`src/rtl/audio_sample_logger.sv`:
```
// Multi-channel audio capture FIFO: decimated frame capture, per-word host readout.
// Optional per-channel peak detector enabled by AUDIO_LOGGER_PEAK_DET_EN.
module audio_sample_logger #(
    parameter  int NUM_CH  = 2,
    parameter  int DATA_W  = 16,
    parameter  int DEPTH   = 64,
    parameter  int DECIM_W = 8,
    localparam int CHW     = (NUM_CH > 1) ? $clog2(NUM_CH) : 1,
    localparam int AW      = $clog2(DEPTH)
) (
    input  logic                     clk,
    input  logic                     rst,
    input  logic                     smpl_vld,
    input  logic [NUM_CH*DATA_W-1:0] smpl_data,
    input  logic [DECIM_W-1:0]       decim,
    input  logic                     oneshot,
    input  logic                     arm,
    input  logic                     stop,
    input  logic                     rd_en,
    output logic [DATA_W-1:0]        rd_data,
    output logic [CHW-1:0]           rd_ch,
    output logic                     rd_vld,
    output logic                     empty,
    output logic                     full,
    output logic [AW:0]              count,
    output logic                     ovf,
    output logic                     done,
    output logic [NUM_CH*DATA_W-1:0] peak,
    input  logic                     peak_clr
);
    localparam logic [CHW-1:0] LAST_CH  = CHW'(NUM_CH - 1);
    localparam logic [AW:0]    FULL_CNT = (AW+1)'(DEPTH);

    typedef enum logic [1:0] {S_IDLE, S_CAPTURE, S_DONE} state_t;

    state_t                       r_state;
    logic [NUM_CH*DATA_W-1:0]     r_mem [DEPTH];
    logic [AW-1:0]                r_wptr, r_rptr;
    logic [AW:0]                  r_count;
    logic [CHW-1:0]               r_ch;
    logic [DECIM_W-1:0]           r_dcnt;
    logic                         r_ovf;
    logic                         r_done;

    logic [NUM_CH-1:0][DATA_W-1:0] w_head;
    logic                          w_empty, w_full, w_strobe, w_keep, w_rd, w_pop, w_wr;
    logic [AW:0]                   w_cnt_nxt;

    assign w_empty   = (r_count == '0);
    assign w_full    = (r_count == FULL_CNT);
    // Arm flushes the FIFO, so a same-cycle sample or read is discarded.
    assign w_strobe  = smpl_vld && (r_state == S_CAPTURE) && !arm;
    assign w_keep    = w_strobe && (r_dcnt == '0);
    assign w_rd      = rd_en && !w_empty && !arm;
    assign w_pop     = w_rd && (r_ch == LAST_CH);
    assign w_wr      = w_keep && (!w_full || w_pop);
    assign w_cnt_nxt = r_count + (AW+1)'(w_wr) - (AW+1)'(w_pop);
    assign w_head    = r_mem[r_rptr];

    assign empty = w_empty;
    assign full  = w_full;
    assign count = r_count;
    assign ovf   = r_ovf;
    assign done  = r_done;

    always_ff @(posedge clk) begin
        if (w_wr) r_mem[r_wptr] <= smpl_data;
    end

    always_ff @(posedge clk or posedge rst) begin
        if (rst) begin
            r_state <= S_IDLE;
            r_wptr  <= '0;
            r_rptr  <= '0;
            r_count <= '0;
            r_ch    <= '0;
            r_dcnt  <= '0;
            r_ovf   <= 1'b0;
            r_done  <= 1'b0;
            rd_vld  <= 1'b0;
            rd_data <= '0;
            rd_ch   <= '0;
        end else begin
            rd_vld <= w_rd;
            if (w_rd) begin
                rd_data <= w_head[r_ch];
                rd_ch   <= r_ch;
            end
            if (arm) begin
                r_state <= S_CAPTURE;
                r_done  <= 1'b0;
                r_wptr  <= '0;
                r_rptr  <= '0;
                r_count <= '0;
                r_ch    <= '0;
                r_dcnt  <= '0;
                r_ovf   <= 1'b0;
            end else begin
                if (w_rd)  r_ch   <= w_pop ? '0 : r_ch + 1'b1;
                if (w_pop) r_rptr <= r_rptr + 1'b1;
                if (w_wr)  r_wptr <= r_wptr + 1'b1;
                if (w_keep && !w_wr) r_ovf <= 1'b1;
                r_count <= w_cnt_nxt;
                // Counter above a live-lowered decim falls back to 0 on the next strobe.
                if (w_strobe) r_dcnt <= (r_dcnt >= decim) ? '0 : r_dcnt + 1'b1;
                if (r_state == S_CAPTURE) begin
                    if (oneshot && w_wr && (w_cnt_nxt == FULL_CNT)) begin
                        r_state <= S_DONE;
                        r_done  <= 1'b1;
                    end else if (stop) begin
                        r_state <= S_IDLE;
                    end
                end
            end
        end
    end

`ifdef AUDIO_LOGGER_PEAK_DET_EN
    localparam logic [DATA_W-1:0] SMIN = {1'b1, {(DATA_W-1){1'b0}}};
    localparam logic [DATA_W-1:0] SMAX = {1'b0, {(DATA_W-1){1'b1}}};
    logic w_pk_strobe;
    assign w_pk_strobe = smpl_vld && (r_state == S_CAPTURE);

    for (genvar c = 0; c < NUM_CH; c++) begin : g_peak
        logic [DATA_W-1:0] w_s, w_mag, r_pk;
        assign w_s   = smpl_data[c*DATA_W +: DATA_W];
        assign w_mag = (w_s == SMIN) ? SMAX : (w_s[DATA_W-1] ? (~w_s + 1'b1) : w_s);
        always_ff @(posedge clk or posedge rst) begin
            if (rst)                              r_pk <= '0;
            else if (peak_clr)                    r_pk <= '0;
            else if (w_pk_strobe && w_mag > r_pk) r_pk <= w_mag;
        end
        assign peak[c*DATA_W +: DATA_W] = r_pk;
    end
`else
    logic w_unused_peak_clr;
    assign w_unused_peak_clr = peak_clr;
    assign peak = '0;
`endif

endmodule

```
`config.mk`:
```
export PLATFORM = asap7
export DESIGN_NAME = audio_sample_logger
export DESIGN_NICKNAME = d
export VERILOG_FILES = /design/src/rtl/audio_sample_logger.sv
export SDC_FILE = /design/constraint.sdc
export NUM_CORES = 2
export LEC_CHECK = 0
export BUFFER_PORTS_ARGS = -buffer_cell BUFx4_ASAP7_75t_R
export CAP_MARGIN = 10
export CORE_ASPECT_RATIO = 1.2
export CORE_MARGIN = 1.2
export CORE_UTILIZATION = 57
export CORNER = BC
export DETAILED_ROUTE_END_ITERATION = 6
export GPL_ROUTABILITY_DRIVEN = 0
export GPL_TIMING_DRIVEN = 0
export PLACE_DENSITY = 0.78
export SLEW_MARGIN = 20
export SYNTH_ARGS = -nofsm -noshare
export SYNTH_HDL_FRONTEND = slang
export SYNTH_SLANG_ARGS = --single-unit
```
`constraint.sdc`:
```
# times in ps, capacitances in fF
create_clock -name clk -period 360 [get_ports clk]
set_clock_uncertainty 5 [all_clocks]
set_input_delay 18 -clock clk [delete_from_list [all_inputs] [get_ports clk]]
set_output_delay 18 -clock clk [all_outputs]
set_load 0.5 [all_outputs]
```
==> results.json <==
{
  "status": "finished with violations",
  "violations": "setup timing",
  "power.leakage_nw": 1110,
  "pre_cts_ws_ps": -43.3,
  "path_buf_inv": 4,
  "final_antenna_net_count": 0,
  "drt-m2-wl_um": 13900,
  "ys_async_sr_fraction": 0.0238,
  "ys_warn_count": 1,
  "clk_pin_slew_ps": 17,
  "clock.fmax_mhz": 2630,
  "route.detailed.drc": 0,
  "dp.cells": 11900,
  "start_kind": "flop",
  "max_cap_viol_count": 0,
  "io_buffers": 42,
  "dpl.hpwl_um": 43300,
  "yosys-top-cells-count": "AO21x1, DFFHQNx1, NOR2x1",
  "crit_fanout": 10,
  "end_kind": "flop",
  "vias": 120000,
  "min_period_over_period": 1.06,
  "hold_path_class": "in -> reg",
  "stdcell_count": 12400,
  "crit_top_cell": "BUFx2",
  "synth.distinct_cells": 50,
  "core_area_um2": 2490,
  "vdd_drop_max_mv": 7.29,
  "routedWlPerCell_um": 4.84,
  "rsz0062_at_grt": "yes",
  "cts_max_path_buffers": 3,
  "synth_top_area_cell": "DFFHQNx1",
  "syn2layout_area_growth_pct": 7.18,
  "via_per_inst": 9.73,
  "cts_tree": "built",
  "synthCells": 11300,
  "overflow": 0,
  "setup_violations": 32,
  "cpMaxStageDelayCell": "OA211x2",
  "ys.flop_type": "DFFHQNx1",
  "dr_wl_m4_um": 12800,
  "yosys_register_bits": 2098,
  "nets": 11800,
  "setup_tns_ps": -203,
  "cp_top_family": "compound AO/OA/AOI/OAI gates",
  "grt_max_degree": 29,
  "drt_first_pass_iters": 7,
  "clock-sinks": 2098,
  "seqCellArea_um2": 616,
  "yosysMostFrequentCell": "AO21x1",
  "maxSlewHeadroom": 0.551,
  "ctsHtreeMaxLevel": 3,
  "post_synth_instance_area_um2": 1430,
  "min_period_ps": 380,
  "slew_viol_final": 0,
  "initial_core_util": 0.574,
  "synth_area_leaders": "DFFHQNx1, AO21x1, NOR2x1",
  "worstPathArrival_ps": 455,
  "drt_iter0_drc": 3653,
  "die_w_um": 48.1,
  "grt_pass1_vias": 97700,
  "cpPeakStageDelay_ps": 43,
  "cp.required_ps": 435,
  "die_h_um": 57.3,
  "fillCellCount": 12500,
  "path_cells": "BUFx3 > BUFx2 > BUFx2 > BUFx2 > OA211x2 > OR3x1 > AO32x1 > OA211x2 > OA21x2 > OR4x1",
  "hold_violations": 0,
  "setup_slack_ps": -20.2,
  "io_pins": 109,
  "num_rows": 202,
  "grt_pass1_wl_um": 76800,
  "insertion_delay_ps": 93,
  "grt_usage": 0.248,
  "drive_above_1_share": 0.265,
  "top_layer": "M7",
  "dieArea_um2": 2760,
  "wl_m3_um": 25700,
  "drt-total-wl_um": 59800,
  "diodes": 0,
  "multi_input_area_um2": 684,
  "avgSynthCellArea_um2": 0.126,
  "critPathKind": "reg -> reg",
  "synth_top_cell_area_share": 0.417,
  "powerDensity_nw_per_um2": 12300,
  "worst_pin_slew_ps": 144,
  "cts-root-buf": "BUFx16f",
  "synth-seq-area-share": 0.431,
  "cts_buffers": 102
}
==> final cells by class <==
class,count,area share
Multi-Input combinational cell,7285,0.446
Sequential cell,2098,0.402
Buffer,1148,0.0647
Clock buffer,150,0.0359
Inverter,774,0.0221
Timing Repair Buffer,270,0.0142
Tap cell,506,0.00962
Clock inverter,39,0.00352
Tie cell,82,0.00234
==> worst register-to-register path, stage delays in order, from the launching register on <==
cell and delay [ps]:
DFFASRHQNx1 41, BUFx3 21, BUFx2 31, BUFx2 37, BUFx2 41, OA211x2 55
OR3x1 27, AO32x1 37, OA211x2 32, OA21x2 19, OR4x1 27
==> placed cells by master (no fill, tap or decap), types with 7 or more instances in the layout <==
master / Yosys / layout
OR2x2: 44 / 44
DFFASRHQNx1: 50 / 50
AO21x2: 49 / 50
BUFx3: 195 / 262
XNOR2x2: 15 / 15
TIEHIx1: 1 / 50
OA211x2: 770 / 770
AND4x1: 29 / 29
OR3x1: 386 / 386
OR4x1: 31 / 31
AO22x1: 7 / 7
TIELOx1: 1 / 32
INVx3: 1 / 20
BUFx24: 0 / 112
BUFx12: 0 / 16
AND2x2: 325 / 325
BUFx2: 811 / 936
NOR2x1: 1847 / 1846
BUFx12f: 3 / 8
AO32x1: 80 / 80
AO21x1: 2168 / 2167
AOI221x1: 80 / 80
AOI22x1: 12 / 12
BUFx4: 0 / 42
AND3x1: 135 / 135
BUFx6f: 94 / 102
DFFHQNx1: 2048 / 2048
INVx1: 772 / 771
OA21x2: 296 / 296
AND5x1: 7 / 7
BUFx4f: 55 / 88
OAI21x1: 49 / 49
NAND2x1: 915 / 915
==> path summary, 6_finish.rpt <==
path / startpoint / endpoint / slack [ps] / cells past startpoint
max: r_rptr[0] / rd_data[9] / -20 / 10
min: smpl_data[15] / r_mem[57][15] / 12 / 5
max reg2reg: r_rptr[0] / rd_data[9] / -20 / 10
min reg2reg: done / done / 34 / 1
max in group asynchronous: rst / r_rptr[2] / 273 / 9
min in group asynchronous: rst / r_rptr[0] / 28 / 9
==> cell families after synthesis <==
| kind of cell | Yosys count | share of synthesized area |
|---|---|---|
| AO/OA/AOI/OAI | 3526 | 0.245 |
| XOR/XNOR | 17 | 0.00191 |
| adder cells (fa/ha/maj) | 5 | 0.000509 |
| buffers and inverters | 1932 | 0.0915 |
| flip-flops | 2098 | 0.431 |
| other | 2 | 0.0000611 |
| AND/OR/NAND/NOR | 3737 | 0.230 |
==> timing repair <==
item,in CTS,in global routing
setup buffers,17,13
hold buffers,197,0
resized for setup,45,80
endpoints found under the setup margin,244,33
pin swaps,2,8
endpoints found under the hold margin,1919,0
==> registers in the layout, indices dropped and copies added (netlist names) <==
signal	flops
rd_data	16
r_state	2
count	7
r_mem	2048
done	1
r_wptr	6
rd_vld	1
ovf	1
r_ch	1
r_dcnt	8
r_rptr	6
rd_ch	1
==> layer usage <==
| metal | track usage | vias up |
|---|---|---|
| M5 | 0.171 | 416 |
| M7 | 0.000936 | - |
| M3 | 0.460 | 15300 |
| M4 | 0.160 | 3358 |
| M6 | 0.000803 | 39 |
| M2 | 0.442 | 62900 |
| M1 | - | 38300 |
==> report_power, final <==
group	internal, mW	switching, mW	leakage (nW)
logic	0.732	0.793	789
registers	9.03	0.186	263
clock network	4.68	3.38	59.7
==> through the flow <==
step	hold slack [ps]	area (um2)	power (mW)	util
2_1_floorplan	22.5	1430	10.5	-
3_3_place_gp	26.6	1450	10.9	0.583
3_5_place_dp	26.9	1450	10.9	0.583
4_1_cts	0.0848	1530	18.6	0.614
5_1_grt	9.14	1530	18.9	0.616
6_report	11.9	1530	18.8	0.616
Note: power is estimated with default switching activity, not from simulation.
